===== config.mk =====
export PLATFORM = ihp-sg13g2
export DESIGN_NAME = enc_pkt_sched
export DESIGN_NICKNAME = d
export VERILOG_FILES = /design/src/rtl/enc_pkt_sched.sv
export SDC_FILE = /design/constraint.sdc
export NUM_CORES = 1
export LEC_CHECK = 0
export ABC_AREA = 0
export BUFFER_PORTS_ARGS = -buffer_cell sg13g2_buf_2
export CORE_AREA = 18 18 117 129
export DETAILED_ROUTE_END_ITERATION = 7
export DIE_AREA = 0 0 135 147
export SYNTH_ARGS = -nofsm -noshare
export SYNTH_HDL_FRONTEND = slang
export SYNTH_SLANG_ARGS = --single-unit

===== constraint.sdc =====
create_clock -name clk -period 1.3 [get_ports clk]
set_input_delay 0.13 -clock clk [delete_from_list [all_inputs] [get_ports clk]]
set_output_delay 0.13 -clock clk [all_outputs]
set_load 0.005 [all_outputs]

===== src/rtl/enc_pkt_sched.sv =====
// Round-robin scheduler feeding one 8b/10b packet encoder from NREQ byte streams.
// Optional stall timeout is compiled in with `define SCHED_TIMEOUT_EN.
module enc_pkt_sched #(
  parameter int NREQ    = 4,
  parameter int GAP     = 2,
  parameter int TIMEOUT = 16
) (
  input  logic              clk,
  input  logic              reset,
  input  logic [NREQ-1:0]   req_valid,
  input  logic [8*NREQ-1:0] req_data,
  input  logic [NREQ-1:0]   req_last,
  output logic [NREQ-1:0]   req_ready,
  output logic              enc_pushin,
  output logic [8:0]        enc_datain,
  output logic              enc_startin,
  output logic [2:0]        grant_id,
  output logic              busy,
  output logic              err_bc
);
  localparam logic [8:0] K28_1 = 9'h13C;
  localparam logic [8:0] EOPW  = 9'h0BC;

  typedef enum logic [2:0] {
    S_IDLE, S_PRE, S_DATA, S_EOP, S_TRAIL, S_GAP, S_DROP
  } state_t;

  state_t          state, state_nxt;
  logic [3:0]      cnt, cnt_nxt;
  logic [2:0]      ptr, ptr_nxt, grant_nxt, pick;
  logic            found;
  logic            push_nxt, start_nxt, err_nxt;
  logic [8:0]      data_nxt;
  logic [7:0]      vld8, lst8;
  logic [7:0][7:0] dat8;
  logic            gvalid, glast;
  logic [7:0]      gbyte;

`ifdef SCHED_TIMEOUT_EN
  localparam int TW = $clog2(TIMEOUT + 1);
  logic [TW-1:0] to_cnt, to_nxt;
`endif

  // Widen request lines to 8 so a 3-bit index is always in range.
  always_comb begin
    vld8 = '0;
    lst8 = '0;
    dat8 = '0;
    for (int i = 0; i < NREQ; i++) begin
      vld8[i] = req_valid[i];
      lst8[i] = req_last[i];
      dat8[i] = req_data[8*i +: 8];
    end
  end

  assign gvalid = vld8[grant_id];
  assign glast  = lst8[grant_id];
  assign gbyte  = dat8[grant_id];

  // First valid requester at or after the pointer, wrapping at NREQ.
  always_comb begin
    found = 1'b0;
    pick  = ptr;
    for (int k = 0; k < NREQ; k++) begin
      int t;
      t = int'(ptr) + k;
      if (t >= NREQ) t = t - NREQ;
      if (!found && vld8[3'(t)]) begin
        found = 1'b1;
        pick  = 3'(t);
      end
    end
  end

  always_comb begin
    state_nxt = state;
    cnt_nxt   = cnt;
    ptr_nxt   = ptr;
    grant_nxt = grant_id;
    push_nxt  = 1'b0;
    data_nxt  = '0;
    start_nxt = 1'b0;
    err_nxt   = 1'b0;
`ifdef SCHED_TIMEOUT_EN
    to_nxt    = to_cnt;
`endif
    case (state)
      S_IDLE: if (found) begin
        grant_nxt = pick;
        state_nxt = S_PRE;
        cnt_nxt   = '0;
      end
      S_PRE: begin
        push_nxt  = 1'b1;
        data_nxt  = K28_1;
        start_nxt = (cnt == 4'd0);
        if (cnt == 4'd3) begin
          state_nxt = S_DATA;
          cnt_nxt   = '0;
`ifdef SCHED_TIMEOUT_EN
          to_nxt    = '0;
`endif
        end else begin
          cnt_nxt = cnt + 4'd1;
        end
      end
      S_DATA: begin
        if (gvalid) begin
          push_nxt = 1'b1;
          data_nxt = {1'b0, gbyte};
`ifdef SCHED_TIMEOUT_EN
          to_nxt   = '0;
`endif
          // A payload 0xBC already reads as the end marker downstream.
          if (gbyte == 8'hBC) begin
            err_nxt   = 1'b1;
            state_nxt = glast ? S_TRAIL : S_DROP;
            cnt_nxt   = '0;
          end else if (glast) begin
            state_nxt = S_EOP;
          end
        end
`ifdef SCHED_TIMEOUT_EN
        else if (to_cnt == TW'(TIMEOUT - 1)) begin
          push_nxt  = 1'b1;
          data_nxt  = EOPW;
          err_nxt   = 1'b1;
          state_nxt = S_DROP;
        end else begin
          to_nxt = to_cnt + TW'(1);
        end
`endif
      end
      S_EOP: begin
        push_nxt  = 1'b1;
        data_nxt  = EOPW;
        state_nxt = S_TRAIL;
        cnt_nxt   = '0;
      end
      S_TRAIL: begin
        if (cnt == 4'd4) begin
          ptr_nxt   = (grant_id == 3'(NREQ - 1)) ? 3'd0 : grant_id + 3'd1;
          state_nxt = (GAP == 0) ? S_IDLE : S_GAP;
          cnt_nxt   = '0;
        end else begin
          cnt_nxt = cnt + 4'd1;
        end
      end
      S_GAP: begin
        if (cnt == 4'(GAP - 1)) begin
          state_nxt = S_IDLE;
          cnt_nxt   = '0;
        end else begin
          cnt_nxt = cnt + 4'd1;
        end
      end
      S_DROP: if (gvalid && glast) begin
        state_nxt = S_TRAIL;
        cnt_nxt   = '0;
      end
      default: state_nxt = S_IDLE;
    endcase
  end

  // Handshake and busy are registered from the next state so they line up
  // with the state that actually consumes the byte.
  always_ff @(posedge clk) begin
    if (reset) begin
      state       <= S_IDLE;
      cnt         <= '0;
      ptr         <= '0;
      grant_id    <= '0;
      req_ready   <= '0;
      enc_pushin  <= 1'b0;
      enc_datain  <= '0;
      enc_startin <= 1'b0;
      busy        <= 1'b0;
      err_bc      <= 1'b0;
`ifdef SCHED_TIMEOUT_EN
      to_cnt      <= '0;
`endif
    end else begin
      state       <= state_nxt;
      cnt         <= cnt_nxt;
      ptr         <= ptr_nxt;
      grant_id    <= grant_nxt;
      req_ready   <= (state_nxt == S_DATA || state_nxt == S_DROP)
                     ? NREQ'(NREQ'(1) << grant_nxt) : '0;
      enc_pushin  <= push_nxt;
      enc_datain  <= data_nxt;
      enc_startin <= start_nxt;
      busy        <= !(state_nxt == S_IDLE || state_nxt == S_GAP);
      err_bc      <= err_nxt;
`ifdef SCHED_TIMEOUT_EN
      to_cnt      <= to_nxt;
`endif
    end
  end
endmodule


### Word level (Yosys, flattened, before mapping)

Cells that the tools add are included.

| operators by class | value |
|---|---|
| reduce and logical (&&, ||, !) cells | 20 |
| bitwise logic cells | 4 |
| shift operators | 1 |
| equal/unequal tests | 18 |
| magnitude comparators | 9 |
| $add $sub $neg | 9 |
| mux-type cells | 56 |

Operators by type and width:

| cell | count |
|---|---|
| two-way mux 3 bit | 19 |
| two-way mux 4 bit | 7 |
| one-hot mux 4 bit (7 select lines) | 1 |
| one-hot mux 9 bit (3 select lines) | 1 |
| binary-select mux 8 bit (select 3 bit) | 1 |
| one-hot mux 3 bit (7 select lines) | 1 |
| less-than comparator 3 x 5 -> 1 bit (second input constant) | 4 |
| binary-select mux 1 bit (select 3 bit) | 6 |
| two-way mux 1 bit | 16 |
| two-way mux 8 bit | 2 |
| == test 3 bit (second input constant) | 5 |
| == test 3 x 2 -> 1 bit (second input constant) | 4 |
| greater-or-equal comparator 4 x 3 -> 1 bit (second input constant) | 3 |
| subtractor 3 bit (second input constant) | 4 |
| adder 3 x 2 -> 4 bit (second input constant) | 2 |
| == test 8 bit (second input constant) | 1 |
| inequality test 2 bit (second input constant) | 4 |
| nonzero test 7 bit | 1 |
| logical NOT 3 bit | 2 |
| OR reduction 2 bit | 3 |
| AND reduction 5 bit | 1 |
| adder 3 x 1 -> 4 bit (second input constant) | 1 |
| adder 4 x 1 -> 4 bit (second input constant) | 1 |
| == test 4 x 1 -> 1 bit (second input constant) | 1 |
| 16 further kinds | 26 |

| word-level totals | value |
|---|---|
| logic and storage cells | 127 |
| output and inout bits | 20 |
| register bits | 30 |
| bits of input ports | 42 |

### Longest topological paths before layout

Gate-level depths: netlist of run 1.

| depth | value |
|---|---|
| word-level depth | 21 |
| depth in mapped cells | 8 |
| gate-level depth less buffers | 6 |

### Worst setup path before layout of run 1

No wires, ideal clock.

| path | value |
|---|---|
| kind | register to register |
| from | register grant_id[0] |
| to | register cnt[2] |
| required time | 1.167 ns |
| setup time | 0.133 ns |
| arrival time | 1.205 ns |
| clock period less this slack | 1.338 ns |
| slack | -0.038 ns |
| cell stages (with the launch flop) | 9 |
| path buffers | 2 |
| cells stage by stage | dfrbpq_1 > buf_16 > buf_16 > mux4_1 > nand4_1 > nor4_2 > nor3_1 > nor3_2 > a221oi_1 |

| on the way | value |
|---|---|
| word-level cells in the longest chain between the ends | 5 |
| elaborated cells between the ends (all ways) | 12 |
| classes of those cells | eq/ne: 4; mux: 6; reduce/logical: 2 |

RTL lines:

| item | line | RTL |
|---|---|---|
| start: declaration | 17 | `output logic [2:0] grant_id,` |
| start signal: assignment | 186 | `grant_id <= grant_nxt;` |
| binary-select mux 8 bit (select 3 bit) (tied with other cells) | 58 | `assign gbyte = dat8[grant_id];` |
| two-way mux 8 bit (not written as such) (tied with other cells) | 58 |  |
| == test 8 bit or logical AND 1 bit (tied branches) | 115, 157 |  |
| inequality test 2 bit (no source line) | n/a |  |
| AND reduction 5 bit (no source line) * | n/a |  |
| end signal: assignment | 184 | `cnt <= cnt_nxt;` |
| end: declaration | 29 | `logic [3:0] cnt, cnt_nxt;` |

Mark *: on every way between the ends. The rest lies on a longest branch, timed or not. The select of a mux whose other input is x is not followed.
A chain may end at the register's enable or synchronous reset.

### Worst setup path after layout of run 1

| path | value |
|---|---|
| from | register grant_id[0] |
| to | register state[2] |

| on the way | value |
|---|---|
| word-level cells in the longest chain between the ends | 6 |
| elaborated cells between the ends (all ways) | 13 |
| classes of those cells | eq/ne: 1; mux: 11; reduce/logical: 1 |

RTL lines:

| item | line | RTL |
|---|---|---|
| binary-select mux 8 bit (select 3 bit) or binary-select mux 1 bit (select 3 bit) (tied branches) | 58, 57 |  |
| two-way mux 8 bit (not written as such) or two-way mux 1 bit (tied branches) | 58, 57 |  |
| == test 8 bit or two-way mux 3 bit (tied branches) | 115, 119 |  |
| two-way mux 3 bit | 115 | `if (gbyte == 8'hBC) begin` |
| two-way mux 3 bit | 108 | `if (gvalid) begin` |
| one-hot mux 3 bit (7 select lines) * | 87 | `case (state)` |
| end signal: assignment | 183 | `state <= state_nxt;` |
| end: declaration | 28 | `state_t state, state_nxt;` |

Marked as above.

==> out/summary.md, run 1 <==
## Power
• 440 nW/um2 — Cell Pwr Density
• 59.8% — power share of the sequential group
• 392 uW — Switch Pwr
• 24.3% — clock network fraction of design power
• 1770 uW — design internal power
• 2.52 mV — largest vdd supply drop
• 15.9% — relative contribution of combinational cells to total power
• 0.385 uW — leakage power total
• 2170 uW — Total Power Consumption
• 18.1% — proportion of total power due to net switching

## Place
• 61 — count of buffers from port buffering
• 6570 um — DP Wirelength
• -0.0701 ns — post-placement worst setup slack
• 0.484 — routability-driven placement congestion ratio

## STA
• 0 — max-slew violation total from the final report
• 0 — endpoints failing hold
• -0.654 ns — Total Neg Setup Slack
• 712 MHz — Fmax achieved
• 0.268 ns — measured slew at the worst slew-check pin
• -0.104 ns — setup ws final
• 0 — pins over their fanout limit
• 0.0122 ns — worst setup skew after layout
• 89.3% — Rel. slew slack
• true — unrepaired setup endpoints after global routing
• 11 — # setup viols final
• 108% — fin crit share
• 1.40 ns — minimum clock period

## Critical path
• 7 — worst r2r path cells
• 1.37 ns — worst endpoint required time
• buf_8 > mux4_1 > nand4_1 > nor4_2 > buf_1 > nand2_1 > a221oi_1 — list of cells traversed by the critical path
• grant_id[0] — Critical path origin
• 7 — worst-path fanout max
• simple AND/OR/NAND/NOR gates — kind of cell adding the most delay to the critical path
• flop — kind of end point of the critical path
• flop — startpoint kind of the worst setup timing path
• state[2] — RR Endpoint
• flop to flop — worst setup path category
• 7 — CP Depth
• 1.48 ns — crit path DAT
• -0.10 ns — reg2reg setup slack
• sg13g2_nor4_2 — slowest stage cell, crit path
• state[2] — Worst setup endpoint
• 2 — Bufs and invs on worst path
• grant_id[0] — Reg2Reg Launch Point
• 0.25 ns — Slowest Stage Delay on Critical Path

## Logic synthesis
• sg13g2_dfrbpq_1 — Primary FF master, synth
• 3620 um2 — post-synthesis cell area
• 40.6% — share of the synthesized area in the top cell type
• 1 — synth warn
• 30 — number of storage elements in the synthesis netlist
• 16.5 um2 — post-synthesis average cell area
• sg13g2_dfrbpq_1 — most common cell in the synthesized netlist
• sg13g2_dfrbpq_1 — cell taking the most area after synthesis
• 40.6% — sequential fraction of the synthesis area
• sg13g2_dfrbpq_1, sg13g2_mux4_1, sg13g2_a21oi_1, sg13g2_nor2_1, sg13g2_nor3_1 — synth top area cells
• 219 — Synth Instances
• 34 — count of cell types in the netlist
• sg13g2_dfrbpq_1, sg13g2_inv_1, sg13g2_nor2_1 — top cells by count, synth

## Detailed routing
• 5.41 — post-DR vias/cell
• 4 — DRT Pass-1 Iters
• 8000 um — Detailed Route WL
• 0 — number of nets with antenna violations after detailed routing
• 90 — first-iteration detailed-routing DRC count
• 21.7 um — wire per inst
• 1996 — vias after detailed routing
• 0 — drt drc

## Run status
• finished, violations left — outcome
• setup timing — violations in the final reports

## Floorplan
• 29 — row cnt
• 135 um — Die W
• 62 — number of top-level design ports
• 10800 um2 — core footprint
• 0 — number of tapcells
• 19800 um2 — die area
• 33.6% — Initial Util
• 147 um — Die H

## Cells and area
• 35.9% — area overhead of the layout relative to synthesis
• 26.0% — proportion of layout cells with a drive suffix above 1
• 406 — final net count
• 45.7% — post-layout utilization of the core
• 0 — diode count

## CTS
• built — clock tree from TritonCTS
• 30 — clock sinks
• 2 — Max Root-Sink Buffers
• 0.05 ns — clock transition time at the flip-flop clock pins of the worst setup and hold paths
• 9 — Num CTS Buffers
• 0.23 ns — Clock Latency Late Sink
• 0 — hold buffers post-CTS
• sg13g2_buf_4 — CTS Root Buffer Type
• 3 — level count of the clock H-tree

## Min path
• reset — worst min-delay path startpoint
• primary input to flop — classification of the worst-slack hold path

## Global route
• 1967 — via count of the first global-routing pass
• 12100 um — global-route wire length before repair
• 5.53% — global-route usage over all layers
• 0 — antenna violations before repair
• 9 — pin count of the biggest net entering global routing
• 0 — overall overflow remaining after global route

## Job
• 0 — total of max-cap violations

-- registers in the layout (all words and copies together) (netlist names) --
| register | cells |
|---|---|
| enc_startin | 1 |
| enc_datain | 9 |
| busy | 1 |
| state | 3 |
| grant_id | 3 |
| req_ready | 4 |
| cnt | 4 |
| enc_pushin | 1 |
| err_bc | 1 |
| ptr | 3 |
-- power by group through the flow --
stage	logic, uW	registers [uW]	clock network, uW
6_report	345	1300	526
5_1_grt	379	1300	585
4_1_cts	317	1300	543
3_5_place_dp	313	1310	0
3_3_place_gp	309	1310	0
2_1_floorplan	212	1310	0
-- repair_timing --
action | 4_1_cts | 5_1_grt
pin swaps | 5 | 15
setup buffers | 4 | 4
endpoints found under the setup margin | 17 | 23
gates resized for setup | 1 | 13
-- layer usage --
metal   vias to the layer above  track usage, %  wire (um)
Metal1                     1071               -          -
Metal2                      873            15.6       4890
Metal3                       52            7.42       2830
Metal4                        0               0        276
Metal5                        -               0          0
-- per-stage QoR --
| step | hold WS, ns | area [um2] | cells |
|---|---|---|---|
| 2_1_floorplan | 0.269 | 3850 | 248 |
| 3_3_place_gp | 0.296 | 4590 | 345 |
| 3_5_place_dp | 0.302 | 4590 | 345 |
| 4_1_cts | 0.0565 | 4810 | 365 |
| 5_1_grt | 0.0569 | 4920 | 369 |
| 6_report | 0.0648 | 4920 | 369 |
-- layout by cell type, fill, tap and decap left out, types with 2 or more instances in the layout --
master / synthesis / routed
sg13g2_a21o_1: 4 / 4
sg13g2_a21oi_1: 17 / 17
sg13g2_a221oi_1: 8 / 8
sg13g2_and2_1: 6 / 5
sg13g2_and3_1: 4 / 4
sg13g2_buf_1: 4 / 52
sg13g2_buf_2: 3 / 66
sg13g2_buf_4: 4 / 9
sg13g2_buf_8: 0 / 6
sg13g2_dfrbpq_1: 30 / 28
sg13g2_dfrbpq_2: 0 / 2
sg13g2_inv_1: 21 / 23
sg13g2_mux2_1: 4 / 3
sg13g2_mux4_1: 10 / 10
sg13g2_nand2_1: 12 / 12
sg13g2_nand2b_1: 10 / 10
sg13g2_nand3_1: 6 / 6
sg13g2_nand3b_1: 3 / 3
sg13g2_nor2_1: 18 / 16
sg13g2_nor2_2: 0 / 2
sg13g2_nor2b_1: 6 / 6
sg13g2_nor3_1: 13 / 11
sg13g2_nor3_2: 1 / 3
sg13g2_nor4_2: 2 / 4
sg13g2_o21ai_1: 13 / 13
sg13g2_or2_1: 6 / 6
sg13g2_tiehi: 1 / 30
-- kinds of logic after synthesis --
| logic type | after synthesis | synth area share [%] |
|---|---|---|
| AO/OA/AOI/OAI | 44 | 12.8 |
| XOR/XNOR | 1 | 0.401 |
| buffers and inverters | 35 | 9.21 |
| flip-flops | 30 | 40.6 |
| multiplexers | 14 | 12.5 |
| other | 1 | 0.200 |
| AND/OR/NAND/NOR | 94 | 24.3 |
-- how the worst min path moves through the flow --
| stage | slack (ns) | cells after the start | endpoint |
|---|---|---|---|
| finish | 0.06 | 2 | ptr[2] |
| detailed placement | 0.30 | 2 | ptr[2] |
| global route | 0.06 | 2 | ptr[2] |
| floorplan | 0.27 | 3 | state[1] |
| global placement | 0.30 | 2 | ptr[2] |
| CTS | 0.06 | 2 | ptr[2] |
-- area by class of cell --
cell class                 instances  area (um2)
tie                               30         218
clock buffer                      14         167
multi-input combinational        153        1860
fill                             678        5860
clock inverter                     2        10.9
inverter                          21         114
timing repair buffer             119        1080
sequential                        30        1470
Power figures use the tool's default switching activity.
==> inputs of run 2 (changes only) <==
CTS_CLUSTER_SIZE = 7   (was default)
PLACE_DENSITY = 0.55   (was default)
==> run 2 against run 1 <==
- the run still ends with setup timing unresolved
- cell area grew 0.11%
- total power grew 0.75%
- wire length grew 2.8%
- worst hold slack gained 0.024 ns
- sequential share of layout area is essentially flat
- setup slack lost 0.016 ns
- via count grew 2.9%
- critical endpoint is now enc_datain[1]
- highest routed layer unchanged
==> out/summary.md, run 2 (same netlist as run 1, synthesis figures left out) <==
## STA
• true — unrepaired setup endpoints after global routing
• -0.579 ns — Total Neg Setup Slack
• 704 MHz — Fmax achieved
• 12 — # setup viols final
• -0.121 ns — setup ws final
• 0.251 ns — measured slew at the worst slew-check pin
• 0 — pins over their fanout limit
• 109% — fin crit share
• 0 — max-slew violation total from the final report
• 0.0106 ns — worst setup skew after layout
• 1.42 ns — minimum clock period
• 90.0% — Rel. slew slack
• 0 — endpoints failing hold

## Cells and area
• 36.1% — area overhead of the layout relative to synthesis
• 1850 um2 — area used by multi-input combinational logic
• 378 — Non-Filler Instances
• enc_datain — top register by number of flip-flops
• 45.7% — post-layout utilization of the core
• 0 — diode count
• 415 — final net count
• sg13g2_buf_2, sg13g2_buf_1, sg13g2_tiehi, sg13g2_dfrbpq_1, sg13g2_inv_1 — commonest non-fill, non-tap cells in the layout
• 9 — flip-flop count of the largest register, all copies and words added
• 671 — fillcell total
• enc_datain: 9 flops, cnt: 4 flops, req_ready: 4 flops — largest registers
• 25.1% — proportion of layout cells with a drive suffix above 1
• sg13g2_buf_2 — commonest non-fill, non-tap cell in the layout
• 1480 um2 — register area
• 4930 um2 — post-layout instance area

## Detailed routing
• 313 um — Metal4 wire length
• 4 — DRT Pass-1 Iters
• 0 — number of nets with antenna violations after detailed routing
• 5.43 — post-DR vias/cell
• 3070 um — amount of wire on Metal3 after detailed routing
• 99 — first-iteration detailed-routing DRC count
• 0 — drt drc
• 21.8 um — wire per inst
• 4840 um — Metal2 routed wirelength after detailed routing
• 8220 um — Detailed Route WL
• 2053 — vias after detailed routing

## CTS
• 3 — level count of the clock H-tree
• 0 — hold buffers post-CTS
• 2 — Max Root-Sink Buffers
• 0.23 ns — Clock Latency Late Sink
• sg13g2_buf_4 — CTS Root Buffer Type
• 9 — Num CTS Buffers
• built — clock tree from TritonCTS
• 30 — clock sinks
• 0.04 ns — clock transition time at the flip-flop clock pins of the worst setup and hold paths

## Critical path
• mux4_1 > buf_1 > buf_1 > buf_1 > buf_1 > buf_1 > buf_1 > buf_1 > buf_1 > buf_1 > buf_1 > and2_1 — list of cells traversed by the critical path
• 1.53 ns — crit path DAT
• 1.41 ns — worst endpoint required time
• flop — kind of end point of the critical path
• 8 — worst-path fanout max
• sg13g2_buf_1 — dominant cell type by count on the critical path
• sg13g2_dfrbpq_2 — slowest stage cell, crit path
• flop to flop — worst setup path category
• flop — startpoint kind of the worst setup timing path
• 0.27 ns — Slowest Stage Delay on Critical Path

## Place
• 6620 um — DP Wirelength
• 61 — count of buffers from port buffering
• 0.509 — routability-driven placement congestion ratio
• 4590 um2 — total cell area at the placement stage
• 345 — cell total after placement

## Floorplan
• 0 — number of tapcells
• 62 — number of top-level design ports
• 33.6% — Initial Util
• 147 um — Die H
• 19800 um2 — die area
• 10800 um2 — core footprint
• 135 um — Die W
• 29 — row cnt

## Global route
• 5.78% — global-route usage over all layers
• 2026 — via count of the first global-routing pass
• 0 — overall overflow remaining after global route
• 9 — pin count of the biggest net entering global routing
• 12800 um — global-route wire length before repair
• 0 — antenna violations before repair

## Power
• 24.7% — clock network fraction of design power
• 0.387 uW — leakage power total
• 59.4% — power share of the sequential group
• 410 uW — Switch Pwr
• 2180 uW — Total Power Consumption
• 1770 uW — design internal power
• 18.8% — proportion of total power due to net switching
• 15.9% — relative contribution of combinational cells to total power
• 3.26 mV — largest vdd supply drop
• 443 nW/um2 — Cell Pwr Density

## Run status
• finished, violations left — outcome
• setup timing — violations in the final reports

## Min path
• primary input to flop — classification of the worst-slack hold path

## Job
• 0 — total of max-cap violations

[run 2: cell types whose count changed in the layout (fill, tap and decap cells not counted), moves of 2 or more]
cell / before / now
sg13g2_buf_2: 66 / 70
sg13g2_buf_1: 52 / 60
sg13g2_buf_8: 6 / 2
sg13g2_nor2_1: 16 / 18
sg13g2_nor2_2: 2 / 0
[run 2: area by class of cell]
| class | count | area share (%) |
|---|---|---|
| clock buffer | 14 | 3.39 |
| clock inverter | 2 | 0.221 |
| inverter | 21 | 2.32 |
| multi-input combinational | 153 | 37.5 |
| sequential | 30 | 29.9 |
| tie | 30 | 4.42 |
| timing repair buffer | 128 | 22.2 |
[run 2: path summary, 6_finish.rpt]
check	depth (start not counted)	slack (ns)	from	to
worst max-delay path	12	-0.12	grant_id[0]	enc_datain[1]
worst min-delay path	2	0.09	reset	grant_id[0]
worst max register to register	12	-0.12	grant_id[0]	enc_datain[1]
worst min register to register	2	0.36	grant_id[2]	grant_id[2]
[run 2: layer usage]
metal / GRT usage, % / up-vias / share of wire, %
Metal1: - / 1091 / -
Metal2: 16.2 / 920 / 59
Metal3: 7.75 / 42 / 37
Metal4: 0.117 / 0 / 3.8
Metal5: 0 / - / 0
[run 2: through the flow]
| step | hold WS (ns) | worst slack, ns |
|---|---|---|
| after floorplan | 0.269 | -0.0292 |
| after global routing | 0.0880 | -0.215 |
| after global placement | 0.313 | -0.0734 |
| after detailed placement | 0.319 | -0.0978 |
| after CTS | 0.0794 | -0.0500 |
| final | 0.0890 | -0.121 |
[run 2: what timing repair did]
action                                  4_1_cts  5_1_grt
endpoints found under the setup margin       19       24
gates resized for setup                       2       10
pin swaps                                    10        7
setup buffers                                 8       15
[run 2: power by group through the flow]
stage / sequential (uW) / clock (uW) / combinational, uW
global placement: 1310 / 0 / 315
CTS: 1300 / 561 / 323
floorplan: 1310 / 0 / 212
global route: 1300 / 601 / 383
finish: 1300 / 540 / 347
detailed placement: 1310 / 0 / 315
[run 2: critical path: cells and delay by family, from the launching register on]
kind,cells,cell delay (ns)
AND/OR/NAND/NOR,1,0.06
flip-flops,1,0.27
multiplexers,1,0.27
buffers and inverters,10,0.72
==> inputs of run 3 (changes only) <==
==> constraint.sdc (replaced) <==
create_clock -name clk -period 1.3 [get_ports clk]
set_input_delay 0.065 -clock clk [delete_from_list [all_inputs] [get_ports clk]]
set_output_delay 0.065 -clock clk [all_outputs]
set_load 0.005 [all_outputs]
==> run 3 against run 2 <==
- the run still ends with setup timing unresolved
- first-iteration DRC count shrank 39%
- flip-flop and latch count is the same
- utilization down 0.35 points
- sequential share of layout area up 0.16 points
- clock skew fell by 0.0013 ns
- non-clock buffer count down 15
- setup slack improved by 0.037 ns
- wire length decreased by 2.0%
- cell count fell by 4.0%
- combinational power is essentially flat
- worst hold slack gained 0.13 ns
- largest cell class unchanged
- highest routed layer unchanged
==> out/summary.md, run 3 (same netlist as run 1, synthesis figures left out) <==
## Run status
• finished, violations left — outcome
• setup timing — violations in the final reports

## Critical path
• flop — kind of end point of the critical path
• 1.40 ns — worst endpoint required time
• 1.48 ns — crit path DAT
• buf_1 > mux4_1 > nand4_1 > nor4_2 > buf_1 > nor4_2 > nor4_2 > a21oi_2 — list of cells traversed by the critical path
• flop — startpoint kind of the worst setup timing path
• 0.22 ns — Slowest Stage Delay on Critical Path
• simple AND/OR/NAND/NOR gates — kind of cell adding the most delay to the critical path
• -0.08 ns — reg2reg setup slack
• 5 — worst-path fanout max
• 2 — Bufs and invs on worst path
• sg13g2_nor4_2 — dominant cell type by count on the critical path
• sg13g2_dfrbpq_2 — slowest stage cell, crit path
• flop to flop — worst setup path category

## CTS
• 2 — Max Root-Sink Buffers
• sg13g2_buf_4 — CTS Root Buffer Type
• 0.23 ns — Clock Latency Late Sink
• 0.04 ns — clock transition time at the flip-flop clock pins of the worst setup and hold paths
• built — clock tree from TritonCTS
• 3 — level count of the clock H-tree
• 30 — clock sinks
• 9 — Num CTS Buffers

## Place
• 343 — cell total after placement
• 61 — count of buffers from port buffering
• 6620 um — DP Wirelength
• 0.485 — routability-driven placement congestion ratio

## Floorplan
• 0 — number of tapcells
• 62 — number of top-level design ports
• 10800 um2 — core footprint
• 135 um — Die W
• 147 um — Die H
• 33.6% — Initial Util
• 29 — row cnt
• 19800 um2 — die area

## Cells and area
• 683 — fillcell total
• enc_datain — top register by number of flip-flops
• sg13g2_buf_2 — commonest non-fill, non-tap cell in the layout
• 9 — flip-flop count of the largest register, all copies and words added
• 400 — final net count
• 1470 um2 — register area
• 0 — diode count
• 35.0% — area overhead of the layout relative to synthesis
• enc_datain: 9 flops, cnt: 4 flops, req_ready: 4 flops — largest registers
• 26.7% — proportion of layout cells with a drive suffix above 1
• 363 — Non-Filler Instances
• 1880 um2 — area used by multi-input combinational logic
• sg13g2_buf_2, sg13g2_buf_1, sg13g2_tiehi, sg13g2_dfrbpq_1, sg13g2_inv_1 — commonest non-fill, non-tap cells in the layout

## STA
• 0.231 ns — measured slew at the worst slew-check pin
• true — unrepaired setup endpoints after global routing
• 12 — # setup viols final
• 1.38 ns — minimum clock period
• -0.0836 ns — setup ws final
• 0 — pins over their fanout limit
• 0 — endpoints failing hold
• 106% — fin crit share
• 0.00929 ns — worst setup skew after layout
• 90.8% — Rel. slew slack
• 0 — max-slew violation total from the final report
• -0.438 ns — Total Neg Setup Slack
• 723 MHz — Fmax achieved

## Global route
• 12900 um — global-route wire length before repair
• 0 — antenna violations before repair
• 5.91% — global-route usage over all layers
• 1985 — via count of the first global-routing pass
• 9 — pin count of the biggest net entering global routing
• 0 — overall overflow remaining after global route

## Detailed routing
• 22.2 um — wire per inst
• 1946 — vias after detailed routing
• 0 — drt drc
• 8060 um — Detailed Route WL
• 0 — number of nets with antenna violations after detailed routing
• 60 — first-iteration detailed-routing DRC count
• 5.36 — post-DR vias/cell
• 4 — DRT Pass-1 Iters

## Power
• 447 nW/um2 — Cell Pwr Density
• 0.387 uW — leakage power total
• 10.0 mV — largest vdd supply drop

## Min path
• primary input to flop — classification of the worst-slack hold path

## Job
• 0 — total of max-cap violations

## run 3: layer usage
| layer | GRT usage [%] | routed length, um |
|---|---|---|
| Metal2 | 15.8 | 4770 |
| Metal3 | 8.60 | 3060 |
| Metal4 | 0.0233 | 221 |
| Metal5 | 0 | 0 |
## run 3: repair_timing
action,4_1_cts,5_1_grt
endpoints found under the setup margin,11,22
hold endpoints to repair,1,0
setup buffers,2,1
pin swaps,9,3
hold buffers,1,0
resized for setup,1,12
## run 3: cell type report
cell class | instances | share of cell area [%]
clock inverters | 2 | 0.223
tie cells | 30 | 4.45
repair buffers | 113 | 21.1
inverters | 21 | 2.34
clock buffers | 14 | 3.41
flip-flops and latches | 30 | 30.1
multi-input cells | 153 | 38.4
## run 3: through the flow
step                hold slack, ns  setup slack, ns  total power [uW]  util (%)  area (um2)
floorplan                    0.204          -0.0292              1520         -        3850
global placement             0.246         -0.00905              1630      42.5        4580
detailed placement           0.247          -0.0557              1630      42.5        4580
CTS                          0.211          -0.0557              2190      44.5        4800
global route                 0.222           -0.169              2300      45.3        4890
finish                       0.219          -0.0836              2190      45.3        4890
## run 3: power breakdown
| group | internal (uW) | switching, uW | total, uW |
|---|---|---|---|
| registers | 1280 | 12.5 | 1290 |
| clock network | 301 | 246 | 547 |
| logic | 192 | 154 | 346 |
| total | 1770 | 412 | 2190 |
## run 3: worst min-delay path, cell delays in order
cell           delay, ns
sg13g2_buf_2        0.06
sg13g2_mux4_1       0.20
sg13g2_and2_1       0.08
## run 3: path summary, 6_finish.rpt
path                                  start       endpoint  cells after the start
worst max-delay path            grant_id[0]           busy                      8
worst min-delay path            req_data[0]  enc_datain[0]                      3
worst max register to register  grant_id[0]           busy                      8
worst min register to register  grant_id[2]    grant_id[2]                      2
